`src/rtl/nco_phase_gen.sv`:
```
// Numerically controlled oscillator phase generator: accumulator, offset/dither
// stage and sin/cos ROM address stage, with valid/wrap flags pipelined alongside.
module nco_phase_gen #(
  parameter int PHASE_W   = 32,
  parameter int ADDR_W    = 12,
  parameter int DITHER_EN = 1
) (
  input  logic               clk,
  input  logic               rst,
  input  logic               en,
  input  logic [PHASE_W-1:0] freq_word,
  input  logic               freq_wr,
  input  logic [PHASE_W-1:0] phase_off,
  input  logic               phase_wr,
  input  logic               sync_clr,
  output logic [ADDR_W-1:0]  sin_addr,
  output logic [ADDR_W-1:0]  cos_addr,
  output logic               addr_valid,
  output logic               data_valid,
  output logic               wrap
);

  localparam int DITH_W = PHASE_W - ADDR_W;
  localparam logic [15:0] LFSR_SEED = 16'hACE1;
  localparam logic [ADDR_W-1:0] QUARTER = {2'b01, {(ADDR_W-2){1'b0}}};

  logic [PHASE_W-1:0] freq_reg;
  logic [PHASE_W-1:0] off_reg;
  logic [PHASE_W-1:0] acc;
  logic               acc_carry;
  logic [15:0]        lfsr;
  logic               lfsr_fb;
  logic [PHASE_W:0]   acc_sum;
  logic [PHASE_W-1:0] dither;

  logic [PHASE_W-1:0] s1_phase;
  logic               s1_valid;
  logic               s1_wrap;
  logic [PHASE_W-1:0] s2_phase;
  logic               s2_valid;
  logic               s2_wrap;
  logic [ADDR_W-1:0]  s3_sin;

  // Valid semantics: a *_valid bit qualifies its stage's phase/address in the
  // same cycle; there is no backpressure, so a valid sample always advances.
  assign lfsr_fb = lfsr[15] ^ lfsr[13] ^ lfsr[12] ^ lfsr[10];
  assign acc_sum = {1'b0, acc} + {1'b0, freq_reg};
  assign s3_sin  = s2_phase[PHASE_W-1 -: ADDR_W];

  always_comb begin
    dither = '0;
    if (DITHER_EN != 0) dither[DITH_W-1:0] = lfsr[DITH_W-1:0];
  end

  always_ff @(posedge clk or posedge rst) begin
    if (rst) begin
      freq_reg   <= '0;
      off_reg    <= '0;
      acc        <= '0;
      acc_carry  <= 1'b0;
      lfsr       <= LFSR_SEED;
      s1_phase   <= '0;
      s1_valid   <= 1'b0;
      s1_wrap    <= 1'b0;
      s2_phase   <= '0;
      s2_valid   <= 1'b0;
      s2_wrap    <= 1'b0;
      sin_addr   <= '0;
      cos_addr   <= '0;
      addr_valid <= 1'b0;
      data_valid <= 1'b0;
      wrap       <= 1'b0;
    end else begin
      if (freq_wr)  freq_reg <= freq_word;
      if (phase_wr) off_reg  <= phase_off;

      // acc_carry remembers that the current acc value was reached by an
      // overflow, so wrap travels with the first sample past the wrap point.
      if (sync_clr) begin
        acc       <= '0;
        acc_carry <= 1'b0;
        lfsr      <= LFSR_SEED;
      end else if (en) begin
        acc       <= acc_sum[PHASE_W-1:0];
        acc_carry <= acc_sum[PHASE_W];
        lfsr      <= {lfsr[14:0], lfsr_fb};
      end

      s1_valid <= en & ~sync_clr;
      if (en && !sync_clr) begin
        s1_phase <= acc;
        s1_wrap  <= acc_carry;
      end

      s2_valid <= s1_valid;
      s2_wrap  <= s1_valid & s1_wrap;
      if (s1_valid) s2_phase <= s1_phase + off_reg + dither;

      addr_valid <= s2_valid;
      wrap       <= s2_valid & s2_wrap;
      if (s2_valid) begin
        sin_addr <= s3_sin;
        cos_addr <= s3_sin + QUARTER;
      end

      data_valid <= addr_valid;
    end
  end

endmodule

```
`config.mk`:
```
export PLATFORM = asap7
export DESIGN_NAME = nco_phase_gen
export DESIGN_NICKNAME = d
export VERILOG_FILES = /design/src/rtl/nco_phase_gen.sv
export SDC_FILE = /design/constraint.sdc
export NUM_CORES = 1
export LEC_CHECK = 0
export BUFFER_PORTS_ARGS = -buffer_cell BUFx4_ASAP7_75t_R
export CAP_MARGIN = 10
export CORE_ASPECT_RATIO = 0.6
export CORE_UTILIZATION = 59
export CORNER = TC
export DETAILED_ROUTE_END_ITERATION = 16
export PLACE_DENSITY = 0.83
export SYNTH_ARGS = -nofsm -noshare
export SYNTH_HDL_FRONTEND = slang
export SYNTH_SLANG_ARGS = --single-unit
```
`constraint.sdc`:
```
# times in ps, capacitances in fF
create_clock -name clk -period 480 [get_ports clk]
set_input_delay 144 -clock clk [delete_from_list [all_inputs] [get_ports clk]]
set_output_delay 144 -clock clk [all_outputs]
set_load 5 [all_outputs]
```
`asap7_excerpts/config.mk`:
```
# Excerpt of asap7/config.mk
# A value set with ?= is a default, which the design's own settings replace.
export DONT_USE_CELLS          = *x1p*_ASAP7* *xp*_ASAP7*
export DONT_USE_CELLS          += SDF* ICG*
export IO_PLACER_H             ?= M4
export IO_PLACER_V             ?= M5
export MIN_ROUTING_LAYER       ?= M2
export MIN_CLK_ROUTING_LAYER   ?= M4
export MAX_ROUTING_LAYER       ?= M7
```
`asap7_excerpts/tech.lef`:
```
# Excerpt of asap7/lef/asap7_tech_1x_201209.lef
LAYER M1
  TYPE ROUTING ;
  DIRECTION VERTICAL ;
  PITCH 0.036 ;
  WIDTH 0.018 ;
END M1
LAYER M2
  TYPE ROUTING ;
  DIRECTION HORIZONTAL ;
  WIDTH 0.018 ;
  PITCH 0.045 0.036 ;
END M2
LAYER M3
  TYPE ROUTING ;
  DIRECTION VERTICAL ;
  PITCH 0.036 ;
  WIDTH 0.018 ;
END M3
LAYER M4
  TYPE ROUTING ;
  DIRECTION HORIZONTAL ;
  PITCH 0.048 ;
  WIDTH 0.024 ;
END M4
LAYER M5
  TYPE ROUTING ;
  DIRECTION VERTICAL ;
  PITCH 0.048 ;
  WIDTH 0.024 ;
END M5
LAYER M6
  TYPE ROUTING ;
  DIRECTION HORIZONTAL ;
  PITCH 0.064 ;
  WIDTH 0.032 ;
END M6
LAYER M7
  TYPE ROUTING ;
  DIRECTION VERTICAL ;
  PITCH 0.064 ;
  WIDTH 0.032 ;
  TYPE ROUTING ;
  DIRECTION VERTICAL ;
END M7
# Excerpt of asap7/lef/asap7sc7p5t_28_R_1x_220121a.lef
SITE asap7sc7p5t
  CLASS CORE ;
  SIZE 0.054 BY 0.270 ;
END asap7sc7p5t
```
`asap7_excerpts/setRC.tcl`:
```
# Excerpt of asap7/setRC.tcl
# Resistance in kohm and capacitance in fF, per um of wire. Final timing uses extracted values instead.
set_layer_rc -layer M2 -resistance 4.62311E-02 -capacitance 1.84542E-01
set_layer_rc -layer M3 -resistance 3.63251E-02 -capacitance 1.53955E-01
set_layer_rc -layer M4 -resistance 2.03083E-02 -capacitance 1.89434E-01
set_layer_rc -layer M5 -resistance 1.93005E-02 -capacitance 1.71593E-01
set_layer_rc -layer M6 -resistance 1.18619E-02 -capacitance 1.76146E-01
set_layer_rc -layer M7 -resistance 1.25311E-02 -capacitance 1.47030E-01
set_wire_rc -signal -resistance 3.23151E-02 -capacitance 1.73323E-01
set_wire_rc -clock -resistance 5.13971E-02 -capacitance 1.44549E-01
```
`asap7_excerpts/cells.lib`:
```
/* Parts of the Liberty data used for synthesis and timing (excerpt, values as in the source). It
   holds, for a selection of cell families, the type with the most instances after synthesis of the
   first run. Some cells of the worst setup path after layout of the first run are included. Some of
   that path's arcs have their delay table, with only the index points near the path's slews and
   loads. Where several tables fit an arc's edges, the slowest sets its delay; tables that set no
   delay on this path are left out. Further tables are examples, with their first few index points
   only. All files have the units and conditions of the first. Other cells, attributes and tables
   are omitted. */
/* asap7/lib/NLDM/asap7sc7p5t_AO_RVT_TT_nldm_211120.lib.gz */
library (asap7sc7p5t_AO_RVT_TT_nldm_211120) {
  delay_model : table_lookup;
  capacitive_load_unit (1,ff);
  leakage_power_unit : "1pW";
  time_unit : "1ps";
  voltage_unit : "1V";
  nom_temperature : 25;
  nom_voltage : 0.7;
  operating_conditions (PVT_0P7V_25C) {
    process : 1;
    temperature : 25;
    voltage : 0.7;
  }
  lu_table_template (delay_template_7x7_x1) {
    variable_1 : input_net_transition;
    variable_2 : total_output_net_capacitance;
  }
  cell (AO21x2_ASAP7_75t_R) {
    area : 0.10206;
    pin (Y) {
      direction : output;
      function : "(A1 * A2) + (B)";
      max_capacitance : 92.16;
      timing () {
        related_pin : "A1";
        timing_sense : positive_unate;
        timing_type : combinational;
        cell_fall (delay_template_7x7_x1) {
          index_1 ("20, 40");
          index_2 ("1.44, 2.88, 5.76");
          values ( \
            "28.9825, 32.4551, 38.2093", \
            "35.1656, 38.66, 44.4161" \
          );
        }
      }
    }
    pin (A1) {
      direction : input;
      capacitance : 0.556339;
    }
    pin (A2) {
      direction : input;
      capacitance : 0.5718;
    }
    pin (B) {
      direction : input;
      capacitance : 0.572446;
    }
  }
  cell (AO32x1_ASAP7_75t_R) {
    area : 0.11664;
    pin (Y) {
      direction : output;
      function : "(A1 * A2 * A3) + (B1 * B2)";
      max_capacitance : 46.08;
      timing () {
        related_pin : "A3";
        timing_sense : positive_unate;
        timing_type : combinational;
        when : "(A1 * A2 * B1 * !B2)";
        cell_fall (delay_template_7x7_x1) {
          index_1 ("5, 10, 20");
          index_2 ("2.88, 5.76, 11.52");
          values ( \
            "38.9763, 49.0875, 68.1397", \
            "40.4249, 50.5347, 69.5734", \
            "43.119, 53.2238, 72.2815" \
          );
        }
      }
    }
    pin (A1) {
      direction : input;
      capacitance : 0.502399;
    }
    pin (A2) {
      direction : input;
      capacitance : 0.416872;
    }
    pin (A3) {
      direction : input;
      capacitance : 0.465327;
    }
    pin (B1) {
      direction : input;
      capacitance : 0.443051;
    }
    pin (B2) {
      direction : input;
      capacitance : 0.401133;
    }
  }
}
/* asap7/lib/NLDM/asap7sc7p5t_INVBUF_RVT_TT_nldm_220122.lib.gz */
library (asap7sc7p5t_INVBUF_RVT_TT_nldm_211120) {
  cell (BUFx2_ASAP7_75t_R) {
    area : 0.0729;
    leakage_power () {
      value : 136.426;
    }
    pin (Y) {
      direction : output;
      function : "A";
      max_capacitance : 92.16;
    }
    pin (A) {
      direction : input;
      capacitance : 0.534279;
    }
  }
  cell (INVx1_ASAP7_75t_R) {
    area : 0.04374;
    leakage_power () {
      value : 51.1588;
    }
    pin (Y) {
      direction : output;
      function : "!A";
      max_capacitance : 46.08;
    }
    pin (A) {
      direction : input;
      capacitance : 0.619928;
    }
  }
}
/* asap7/lib/NLDM/asap7sc7p5t_OA_RVT_TT_nldm_211120.lib.gz */
library (asap7sc7p5t_OA_RVT_TT_nldm_211120) {
  lu_table_template (delay_template_7x7_x1) {
    variable_1 : input_net_transition;
    variable_2 : total_output_net_capacitance;
  }
  power_lut_template (power_template_7x7_x1) {
    variable_1 : input_transition_time;
    variable_2 : total_output_net_capacitance;
  }
  cell (OA211x2_ASAP7_75t_R) {
    area : 0.11664;
    pin (Y) {
      direction : output;
      function : "(A1 * B * C) + (A2 * B * C)";
      max_capacitance : 92.16;
      timing () {
        related_pin : "B";
        timing_sense : positive_unate;
        timing_type : combinational;
        when : "(A1 * A2 * C)";
        cell_fall (delay_template_7x7_x1) {
          index_1 ("10, 20, 40");
          index_2 ("1.44, 2.88");
          values ( \
            "36.8354, 40.8781", \
            "40.1358, 44.159", \
            "47.7278, 51.6978" \
          );
        }
      }
    }
    pin (A1) {
      direction : input;
      capacitance : 0.488092;
    }
    pin (A2) {
      direction : input;
      capacitance : 0.516908;
    }
    pin (B) {
      direction : input;
      capacitance : 0.393812;
    }
    pin (C) {
      direction : input;
      capacitance : 0.404454;
    }
  }
  cell (OA21x2_ASAP7_75t_R) {
    area : 0.10206;
    leakage_power () {
      value : 177.822;
    }
    pin (Y) {
      direction : output;
      function : "(A1 * B) + (A2 * B)";
      max_capacitance : 92.16;
      internal_power () {
        related_pin : "B";
        when : "(!A1 * A2)";
        rise_power (power_template_7x7_x1) {
          index_1 ("5, 10, 20");
          index_2 ("1.44, 2.88");
          values ( \
            "0.171632, 0.179926", \
            "0.167973, 0.176017", \
            "0.163838, 0.167562" \
          );
        }
      }
    }
    pin (A1) {
      direction : input;
      capacitance : 0.554684;
    }
    pin (A2) {
      direction : input;
      capacitance : 0.584891;
    }
    pin (B) {
      direction : input;
      capacitance : 0.572654;
    }
  }
}
/* asap7/lib/NLDM/asap7sc7p5t_SEQ_RVT_TT_nldm_220123.lib */
library (asap7sc7p5t_SEQ_RVT_TT_nldm_220123) {
  lu_table_template (delay_template_7x7) {
    variable_1 : input_net_transition;
    variable_2 : total_output_net_capacitance;
  }
  power_lut_template (passive_power_template_7x1) {
    variable_1 : input_transition_time;
  }
  cell (DFFASRHQNx1_ASAP7_75t_R) {
    area : 0.37908;
    leakage_power () {
      value : 288.555;
    }
    pin (QN) {
      direction : output;
      function : "IQN";
      max_capacitance : 46.08;
      timing () {
        related_pin : "CLK";
        timing_sense : non_unate;
        timing_type : rising_edge;
        cell_rise (delay_template_7x7) {
          index_1 ("20, 40");
          index_2 ("1.44, 2.88, 5.76");
          values ( \
            "61.5683, 70.0939, 84.197", \
            "67.1315, 75.668, 89.7751" \
          );
        }
      }
    }
    pin (CLK) {
      direction : input;
      capacitance : 0.462899;
      internal_power () {
        when : "(!D * !RESETN * !SETN * !QN)";
        rise_power (passive_power_template_7x1) {
          index_1 ("5, 10");
          values ( \
            "0.267014, 0.264108" \
          );
        }
      }
    }
    pin (D) {
      direction : input;
      capacitance : 0.561679;
    }
    pin (RESETN) {
      direction : input;
      capacitance : 0.73979;
    }
    pin (SETN) {
      direction : input;
      capacitance : 1.07945;
    }
    ff (IQN,IQNN) {
      clear : "!SETN";
      clocked_on : "CLK";
      next_state : "!D";
      preset : "!RESETN";
    }
  }
}
/* asap7/lib/NLDM/asap7sc7p5t_SIMPLE_RVT_TT_nldm_211120.lib.gz */
library (asap7sc7p5t_SIMPLE_RVT_TT_nldm_211120) {
  lu_table_template (delay_template_7x7_x1) {
    variable_1 : input_net_transition;
    variable_2 : total_output_net_capacitance;
  }
  cell (AND5x1_ASAP7_75t_R) {
    area : 0.11664;
    pin (Y) {
      direction : output;
      function : "(A * B * C * D * E)";
      max_capacitance : 368.64;
      timing () {
        related_pin : "C";
        timing_sense : positive_unate;
        timing_type : combinational;
        cell_fall (delay_template_7x7_x1) {
          index_1 ("10, 20, 40");
          index_2 ("5.76, 11.52");
          values ( \
            "39.2773, 58.068", \
            "42.9725, 61.7682", \
            "49.6926, 68.4965" \
          );
        }
      }
    }
    pin (A) {
      direction : input;
      capacitance : 0.515454;
    }
    pin (B) {
      direction : input;
      capacitance : 0.467662;
    }
    pin (C) {
      direction : input;
      capacitance : 0.466734;
    }
    pin (D) {
      direction : input;
      capacitance : 0.468173;
    }
    pin (E) {
      direction : input;
      capacitance : 0.505024;
    }
  }
  cell (MAJx2_ASAP7_75t_R) {
    area : 0.13122;
    pin (Y) {
      direction : output;
      function : "(A * B) + (A * C) + (B * C)";
      max_capacitance : 92.16;
      timing () {
        related_pin : "C";
        timing_sense : positive_unate;
        timing_type : combinational;
        when : "(!A * B)";
        cell_fall (delay_template_7x7_x1) {
          index_1 ("40, 80");
          index_2 ("1.44, 2.88");
          values ( \
            "36.8218, 40.3671", \
            "44.6411, 48.3506" \
          );
        }
      }
    }
    pin (A) {
      direction : input;
      capacitance : 0.597618;
    }
    pin (B) {
      direction : input;
      capacitance : 1.12771;
    }
    pin (C) {
      direction : input;
      capacitance : 0.95901;
    }
  }
  cell (NAND2x1_ASAP7_75t_R) {
    area : 0.08748;
    leakage_power () {
      value : 91.2355;
    }
    pin (Y) {
      direction : output;
      function : "(!A) + (!B)";
      max_capacitance : 46.08;
    }
    pin (A) {
      direction : input;
      capacitance : 0.990183;
    }
    pin (B) {
      direction : input;
      capacitance : 0.990331;
    }
  }
  cell (OR4x1_ASAP7_75t_R) {
    area : 0.10206;
    pin (Y) {
      direction : output;
      function : "(A) + (B) + (C) + (D)";
      max_capacitance : 46.08;
      timing () {
        related_pin : "B";
        timing_sense : positive_unate;
        timing_type : combinational;
        cell_fall (delay_template_7x7_x1) {
          index_1 ("5, 10");
          index_2 ("1.44, 2.88");
          values ( \
            "38.4063, 45.0185", \
            "39.434, 46.0291" \
          );
        }
      }
    }
    pin (A) {
      direction : input;
      capacitance : 0.596175;
    }
    pin (B) {
      direction : input;
      capacitance : 0.551855;
    }
    pin (C) {
      direction : input;
      capacitance : 0.547777;
    }
    pin (D) {
      direction : input;
      capacitance : 0.567232;
    }
  }
}
```
== After elaboration in Yosys (flattened, before gate mapping) ==
Index checks and enable logic that the tools add are counted.

* Output and inout port bits: 27
* Bits of input ports: 70
* Word-level logic and storage cells: 23
* Bits in registers: 73

* Bitwise gates (word level): 4
* Reductions and logical operators: 3
* Add/sub/neg operators: 1
* Mux-type cells: 4

{| class="wikitable"
|+ Operators with widths
! operator !! number
|-
| 32-bit 2-to-1 mux || 2
|-
| 32-bit by 32-bit adder with 33-bit output || 1
|-
| 1-bit AND || 3
|-
| 1-bit 2-to-1 mux || 2
|-
| 2-bit nonzero test || 1
|-
| 1-bit logical AND || 1
|-
| 1-bit logical NOT || 1
|-
| 1-bit NOT || 1
|}

== Logic depth before layout (Yosys ltp) ==
Gate-level depths: netlist of the first run.

* Depth in word-level cells: 3
* Gate-level depth with buffers: 10

== Worst setup path after synthesis of the first run ==
Ideal clock, no wire load.

* Kind: register to register
* Start: reg freq_reg[0]
* End: reg acc[22]
* Arrival time: 339.0 ps
* Library setup time: 27.3 ps
* Data required time: 452.7 ps
* Setup slack: 113.7 ps
* Clock period less this slack: 366.3 ps
* Cell stages (with the launch flop): 10
* Cell sequence: DFFASRHQNx1 OR2x2 FAx1 MAJx2 AO32x1 AO21x1 AND3x1 OR5x1 AND3x1 NAND3x1

* Longest elaborated chain between the ends: 3

{| class="wikitable"
|+ RTL lines
! item !! line !! text
|-
| start, declared || 27 || <nowiki>logic [PHASE_W-1:0] freq_reg;</nowiki>
|-
| start signal, assigned || 74 || <nowiki>if (freq_wr) freq_reg <= freq_word;</nowiki>
|-
| 32-bit by 32-bit adder with 33-bit output || 47 || <nowiki>assign acc_sum = {1'b0, acc} + {1'b0, freq_reg};</nowiki>
|-
| 32-bit 2-to-1 mux || 83 || <nowiki>end else if (en) begin</nowiki>
|-
| 32-bit 2-to-1 mux || 79 || <nowiki>if (sync_clr) begin</nowiki>
|-
| end signal, assigned || 84 || <nowiki>acc <= acc_sum[PHASE_W-1:0];</nowiki>
|-
| end, declared || 29 || <nowiki>logic [PHASE_W-1:0] acc;</nowiki>
|}

No other way between the ends. The select of a mux whose other input is x is not followed.
A chain may end at the register's enable or synchronous reset.

== Final worst setup path of the first run ==
* Start: reg freq_reg[0]
* End: reg acc_carry

* Longest elaborated chain between the ends: 3

{| class="wikitable"
|+ RTL lines
! item !! line !! text
|-
| 32-bit by 32-bit adder with 33-bit output || 47 ||
|-
| 1-bit 2-to-1 mux || 83 ||
|-
| 1-bit 2-to-1 mux || 79 ||
|-
| end signal, assigned || 85 || <nowiki>acc_carry <= acc_sum[PHASE_W];</nowiki>
|-
| end, declared || 30 || <nowiki>logic acc_carry;</nowiki>
|}

No other way between the ends. The select of a mux whose other input is x is not followed.

== The excerpt's cells in the synthesized netlist of the first run ==
{| class="wikitable"
|+ Instances and area
! library cell !! number !! area (um2)
|-
| DFFASRHQNx1 || 73 || 27.673
|-
| NAND2x1 || 68 || 5.949
|-
| OA21x2 || 60 || 6.124
|-
| BUFx2 || 55 || 4.010
|-
| INVx1 || 46 || 2.012
|-
| MAJx2 || 25 || 3.280
|-
| OA211x2 || 11 || 1.283
|-
| OR4x1 || 8 || 0.816
|-
| AND5x1 || 6 || 0.700
|-
| AO32x1 || 2 || 0.233
|-
| AO21x2 || 2 || 0.204
|-
| other types (32) || 315 || 35.094
|-
| total || 671 || 87.378
|}

== Slew, load and delay along the final worst setup path of the first run ==
With extracted wires. A load is pins plus wire; the timer also models wire resistance, so a delay can differ from the table's value at that load.

* Kind: register to register
* Clock arrival at the launching flip-flop: 65.1 ps

{| class="wikitable"
|+ Arc by arc
! library cell !! timing arc !! edge in and out !! wire delay to the input (ps) !! input transition (ps) !! load (fF) !! arc delay (ps) !! arrival at the output (ps)
|-
| DFFASRHQNx1 || CLK -> QN || rise -> rise || 0.0 || 26.6 || 4.26 || 78.5 || 143.7
|-
| OR2x2 || B -> Y || rise -> rise || 0.1 || 52.5 || 1.63 || 31.3 || 175.1
|-
| FAx1 || CI -> CON || rise -> fall || 0.1 || 13.0 || 2.13 || 25.0 || 200.2
|-
| MAJx2 || C -> Y || fall -> fall || 0.2 || 46.3 || 2.21 || 39.8 || 240.2
|-
| AO32x1 || A3 -> Y || fall -> fall || 0.4 || 15.2 || 4.94 || 48.4 || 289.0
|-
| AO21x1 || A1 -> Y || fall -> fall || 1.2 || 41.8 || 3.25 || 39.7 || 329.9
|-
| AO21x2 || A1 -> Y || fall -> fall || 0.7 || 28.0 || 3.29 || 35.6 || 366.2
|-
| AND5x1 || C -> Y || fall -> fall || 0.4 || 18.1 || 0.67 || 25.7 || 392.3
|-
| OR4x1 || B -> Y || fall -> fall || 0.1 || 8.8 || 1.48 || 39.3 || 431.6
|-
| OA211x2 || B -> Y || fall -> fall || 0.3 || 19.7 || 0.68 || 37.9 || 469.8
|}

* Arrival time: 469.9 ps
* Data required time: 538.7 ps
* Setup slack: 68.8 ps

==> flow_summary.yaml, run 1 <==
outcome:
  status: "finished, final reports clean"
sta:
  clock_skew_ps: 5.31
  setup_viol: 0
  period_minus_slack_ps: 411
  fmax_mhz: 2430
  whs_ps: 45.9
  relSlewSlack: 0.428
  tightest_slew_ps: 183
  fin_tns_setup_ps: 0
  rsz0062_at_grt: "false"
  finalHoldViolations: 0
  period_share: 0.857
  drv_slew: 0
layout:
  multi_input_area_um2: 52.5
  antenna_cells: 0
  register_area_um2: 27.7
  synthToLayoutAreaGrowth_pct: 8.36
  final_nets: 829
  num-fill-cells: 764
  drive_gt1_frac: 0.371
power_and_ir_drop:
  peakVddDrop_mv: 2.62
  p_per_area_nw_per_um2: 8050
  p_leak_nw: 67.7
clock_tree:
  clk_path_buf_depth: 2
  clock-sinks: 73
  cts-root-buf: "BUFx4"
  cts-hold-fix-buffers: 0
  cts_setup_buffers: 0
  clock_latency_ps: 66
  cts_tree: "built"
  clk_pin_slew_ps: 27
  h-tree-depth: 3
  numCtsBuffers: 9
  cts_resized: 0
grt:
  first_global_vias: 5720
  grt_usage: 0.104
  gr-total-overflow: 0
  grt_pass1_wl_um: 2790
  grt_max_degree: 41
floorplanning:
  die_w_um: 17.7
  num_rows: 34
  start_util: 0.608
  ios: 97
  die-area_um2: 202
  core_um2: 144
  die_h_um: 11.4
logic_synthesis:
  async_flop_share: 1.00
  synth_ff_type: "DFFASRHQNx1"
  ys.warnings.count: 1
  syn_inst: 671
  synthXorXnorAreaFrac: 0.0846
  synth_area_per_cell_um2: 0.130
  synth_compound_area_frac: 0.213
  synth_comb_area_leader: "simple AND/OR/NAND/NOR gates"
  yosys.area_share.simple: 0.264
  synth_seq_area_share: 0.317
  syn_area_um2: 87.4
  ys_ff_latch: 73
  synth_cell_types: 43
  synth_fa_ha_area_frac: 0.0399
worst_setup_path:
  end_kind: "flip-flop"
  rr_endpoint: "acc_carry"
  worstPathRequired_ps: 539
  ff2ff_path_depth: 9
  cp.arrival_ps: 470
  rrSetupSlack_ps: 69
  crit_type: "flip-flop to flip-flop"
  critPathMaxFanout: 5
  worstReg2RegStart: "freq_reg[0]"
  startpoint_type: "flip-flop"
  crit_path_end: "acc_carry"
  startpoint: "freq_reg[0]"
detailed_routing:
  m3_length_um: 741
  via_count: 6409
  viasPerCell: 7.72
  routed_wl_um: 1750
  ant_nets: 0
  first_iter_violations: 193
  route.m4.wl_um: 254
  wire_per_inst_um: 2.11
  wl_m2_um: 719
  top_layer: "M6"
  route.detailed.drc: 0
  detailedRoute.firstPassIterationCount: 4
place:
  gp_congestion: 0.592
  port_buffers: 40
  hpwl_um: 1360
hold_path:
  hold_path.class: "flip-flop to flip-flop"
flow_run:
  maxCapViolCount: 0
where the power goes:
part	switching [mW]	internal, mW	total, mW
Sequential	0.0565	0.178	0.234
Clock	0.0701	0.0404	0.111
Combinational	0.207	0.210	0.417
Total	0.333	0.428	0.762
worst max-delay path, stage by stage (launching register included):
cell,delay [ps]
DFFASRHQNx1,79
OR2x2,31
FAx1,25
MAJx2,40
AO32x1,48
AO21x1,40
AO21x2,36
AND5x1,26
OR4x1,39
OA211x2,38
final cells by class:
class / instances / area share
inverter: 46 / 0.0216
tie: 96 / 0.0443
multi-input combinational: 485 / 0.555
timing repair buffer: 47 / 0.0508
tap: 68 / 0.0209
sequential: 73 / 0.292
clock buffer: 9 / 0.00970
clock inverter: 6 / 0.00570
cell usage in the layout, fill, tap and decap left out, drive strengths merged:
| cell | instances |
|---|---|
| DFFASRHQN | 73 |
| TIEHI | 73 |
| NAND2 | 68 |
| OA21 | 60 |
| BUF | 56 |
| INV | 52 |
| AND2 | 39 |
| XOR2 | 36 |
| AND3 | 32 |
| OR2 | 28 |
| OR3 | 26 |
| MAJ | 25 |
| AO21 | 24 |
| TIELO | 23 |
| OAI21 | 22 |
| AND4 | 19 |
| AOI21 | 19 |
| NOR2 | 18 |
| OA211 | 11 |
| XNOR2 | 10 |
| OR4 | 8 |
| AND5 | 6 |
| AOI211 | 5 |
| OAI22 | 5 |
| NAND3 | 4 |
| AO221 | 3 |
| OR5 | 3 |
| OA22 | 2 |
| AO32 | 2 |
| OA31 | 2 |
| OA222 | 1 |
| NOR3 | 1 |
| AO211 | 1 |
| AO222 | 1 |
| OA221 | 1 |
| AO31 | 1 |
| AOI221 | 1 |
| FA | 1 |
metal layers:
metal / GRT usage / vias to the layer above
M4: 0.0310 / 54
M2: 0.285 / 3501
M3: 0.181 / 498
M6: 0 / 0
M5: 0.0182 / 2
M1: - / 2354
M7: 0 / -
Yosys cell counts (3+ instances only):
cell type / n / area share
AND2x2: 39 / 0.039
AND3x1: 32 / 0.032
AND4x1: 19 / 0.022
AND5x1: 6 / 0.0080
AO21x1: 22 / 0.022
AO221x1: 3 / 0.0050
AOI211x1: 5 / 0.010
AOI21x1: 19 / 0.025
BUFx2: 55 / 0.046
BUFx3: 5 / 0.0050
BUFx4f: 3 / 0.0040
DFFASRHQNx1: 73 / 0.32
INVx1: 46 / 0.023
MAJx2: 25 / 0.038
NAND2x1: 68 / 0.068
NAND3x1: 4 / 0.0073
NOR2x1: 18 / 0.018
OA211x2: 11 / 0.015
OA21x2: 60 / 0.070
OAI21x1: 22 / 0.029
OAI22x1: 5 / 0.0083
OR2x2: 28 / 0.028
OR3x1: 26 / 0.026
OR4x1: 8 / 0.0093
OR5x1: 3 / 0.0040
XNOR2x2: 9 / 0.017
XOR2x2: 36 / 0.066
how the worst min path moves through the flow:
stage / depth (start not counted) / start / slack (ps) / endpoint
global placement: 1 / addr_valid / 49 / data_valid
finish: 1 / addr_valid / 46 / data_valid
CTS: 1 / addr_valid / 47 / data_valid
floorplan: 1 / cos_addr[10] / 52 / cos_addr[10]
detailed placement: 1 / addr_valid / 50 / data_valid
global route: 1 / addr_valid / 48 / data_valid
stage by stage:
step / total power [mW] / util / instance area, um2 / setup slack, ps / cells
final: 0.762 / 0.659 / 94.7 / 68.8 / 830
after global routing: 0.787 / 0.659 / 94.7 / 58.7 / 830
after CTS: 0.758 / 0.659 / 94.7 / 71.4 / 830
after detailed placement: 0.649 / 0.648 / 93.2 / 78.3 / 815
after global placement: 0.640 / 0.648 / 93.2 / 83.7 / 815
after floorplan: 0.614 / - / 91.5 / 114 / 765
kinds of logic (layout without fill, tap and decap cells):
group,after synthesis,after routing
AO/OA/AOI/OAI,161,161
XOR/XNOR,46,46
adder cells (fa/ha/maj),26,26
buffers and inverters,111,108
flip-flops,73,73
other,2,96
AND/OR/NAND/NOR,252,252
No activity file was read; power rests on OpenSTA's default activity.
==> inputs of run 2 (changes only) <==
--- a/config.mk
+++ b/config.mk
@@ -5,6 +5,7 @@
 export SDC_FILE = /design/constraint.sdc
 export NUM_CORES = 1
 export LEC_CHECK = 0
+export ABC_AREA = 1
 export BUFFER_PORTS_ARGS = -buffer_cell BUFx4_ASAP7_75t_R
 export CAP_MARGIN = 10
 export CORE_ASPECT_RATIO = 0.6
==> run 2 against run 1 <==
  * Total power fell by 26%
  * Worst hold slack improved by 2.5 ps
  * Non-clock buffer count fell by 4
  * Combinational power fell by 41%
  * Register-to-register slack improved by 63 ps
  * Critical path depth rose by 2
  * Synthesized area rose by 6.1%
  * Clock skew barely moved
  * Largest cell class unchanged
==> flow_summary.yaml, run 2 <==
logic_synthesis:
  synth_ff_type: "DFFASRHQNx1"
  synth_seq_area_share: 0.298
  async_flop_share: 1.00
  ys.warnings.count: 1
  synth_commonest_cells: "NOR2x1, OAI21x1, INVx1"
  synth_top_area_frac: 0.298
  synth_area_per_cell_um2: 0.125
  syn_area_um2: 92.7
  synth_area_leader_cell: "DFFASRHQNx1"
  synth_cell_types: 33
  synthTopCellsByArea: "DFFASRHQNx1, OAI21x1, NOR2x1"
  syn_inst: 743
  ys_ff_latch: 73
  yosysMostFrequentCell: "NOR2x1"
place:
  dp_slack_ps: 88.4
  port_buffers: 40
  hpwl_um: 1400
  gp_congestion: 0.617
floorplanning:
  start_util: 0.608
  die_h_um: 11.7
  die-area_um2: 213
  ios: 97
  num_rows: 35
  core_um2: 153
  die_w_um: 18.2
sta:
  period_share: 0.725
  drv_slew: 0
  finalHoldViolations: 0
  clock_skew_ps: 5.33
  setup_viol: 0
  worst_slack_ps: 132
  fin_tns_setup_ps: 0
  period_minus_slack_ps: 348
  tightest_slew_ps: 173
  fmax_mhz: 2870
  rsz0062_at_grt: "false"
  relSlewSlack: 0.461
outcome:
  status: "finished, final reports clean"
detailed_routing:
  routed_wl_um: 1720
  route.detailed.drc: 0
  detailedRoute.firstPassIterationCount: 4
  ant_nets: 0
  viasPerCell: 6.88
  wire_per_inst_um: 1.87
  via_count: 6341
  first_iter_violations: 88
grt:
  first_global_vias: 5981
  grt_pass1_wl_um: 2850
  grt_usage: 0.103
  grt_max_degree: 65
  gr-total-overflow: 0
power_and_ir_drop:
  power_uw: 566
  peakVddDrop_mv: 2.33
  p_leak_nw: 71.4
  p_per_area_nw_per_um2: 5580
layout:
  final_cell_mix: "NOR2x1, OAI21x1, INVx1"
  synthToLayoutAreaGrowth_pct: 9.40
  final_common_cell: "NOR2x1"
  drive_gt1_frac: 0.205
  multi_input_area_um2: 56.7
  antenna_cells: 0
  num-fill-cells: 821
  register_area_um2: 27.7
  final_nets: 918
clock_tree:
  cts-hold-fix-buffers: 0
  clk_pin_slew_ps: 25
  numCtsBuffers: 9
  clock_latency_ps: 66
  h-tree-depth: 3
  clock-sinks: 73
  cts-root-buf: "BUFx4"
  cts_resized: 0
  clk_path_buf_depth: 2
  cts_setup_buffers: 0
  cts_tree: "built"
worst_setup_path:
  crit_type: "flip-flop to flip-flop"
  cp.arrival_ps: 396
  worstPathRequired_ps: 528
  end_kind: "flip-flop"
  startpoint_type: "flip-flop"
  critPathMaxFanout: 5
flow_run:
  maxCapViolCount: 0
hold_path:
  hold_path.class: "flip-flop to flip-flop"
-- run 2: cells by family (layout without fill, tap and decap cells) --
logic type,count (synthesis),in the layout,share of synthesized area
buffers and inverters,144,159,0.0895
other,2,96,0.000943
AND/OR/NAND/NOR,264,264,0.272
adder cells (fa/ha/maj),2,2,0.00362
XOR/XNOR,43,43,0.0752
flip-flops,73,73,0.298
AO/OA/AOI/OAI,215,215,0.260
-- run 2: final cells by class --
class                           count  area share
Sequential cell                    73       0.273
Inverter                          100      0.0450
Timing Repair Buffer               43      0.0434
Multi-Input combinational cell    524       0.559
Clock buffer                       12      0.0148
Tie cell                           96      0.0414
Clock inverter                      4     0.00388
Tap cell                           70      0.0201
-- run 2: path summary, 6_finish.rpt --
path | from | to | slack (ps) | cells past startpoint
max in group asynchronous | rst | acc[16] | 263 | 3
worst max-delay path | freq_reg[0] | acc[26] | 132 | 11
worst max register to register | freq_reg[0] | acc[26] | 132 | 11
worst min register to register | addr_valid | data_valid | 48 | 1
worst min-delay path | addr_valid | data_valid | 48 | 1
min in group asynchronous | rst | freq_reg[3] | 110 | 2
-- run 2: power breakdown --
group / internal (mW) / switching (mW) / total, mW / leakage (nW)
Clock: 0.0630 / 0.0707 / 0.134 / 2.41
Combinational: 0.0932 / 0.155 / 0.248 / 57.1
Sequential: 0.152 / 0.0324 / 0.185 / 11.9
Total: 0.308 / 0.258 / 0.566 / 71.4
-- run 2: routing by layer --
| layer | routed length (um) | track usage | vias to the layer above |
|---|---|---|---|
| M1 | - | - | 2449 |
| M2 | 700 | 0.264 | 3509 |
| M3 | 774 | 0.191 | 341 |
| M4 | 211 | 0.0338 | 42 |
| M5 | 37 | 0.0162 | 0 |
| M6 | 0 | 0 | 0 |
| M7 | 0 | 0 | - |
-- run 2: stage by stage --
step | cell area (um2) | util | instances | hold WS, ps
4_1_cts | 101 | 0.665 | 922 | 48.9
5_1_grt | 101 | 0.665 | 922 | 50.3
2_1_floorplan | 96.8 | - | 837 | 51.9
6_report | 101 | 0.665 | 922 | 48.4
3_5_place_dp | 99.6 | 0.652 | 906 | 50.0
3_3_place_gp | 99.6 | 0.652 | 906 | 49.6
-- run 2: critical path, stage by stage (launching register included) --
cell and delay [ps]:
DFFASRHQNx1 75, NOR2x1 24, INVx1 20, FAx1 20, INVx1 27, NOR3x1 25, OAI21x1 35, OAI21x1 35
NAND2x2 22, NAND2x2 13, AND2x4 21, OAI21x1 12
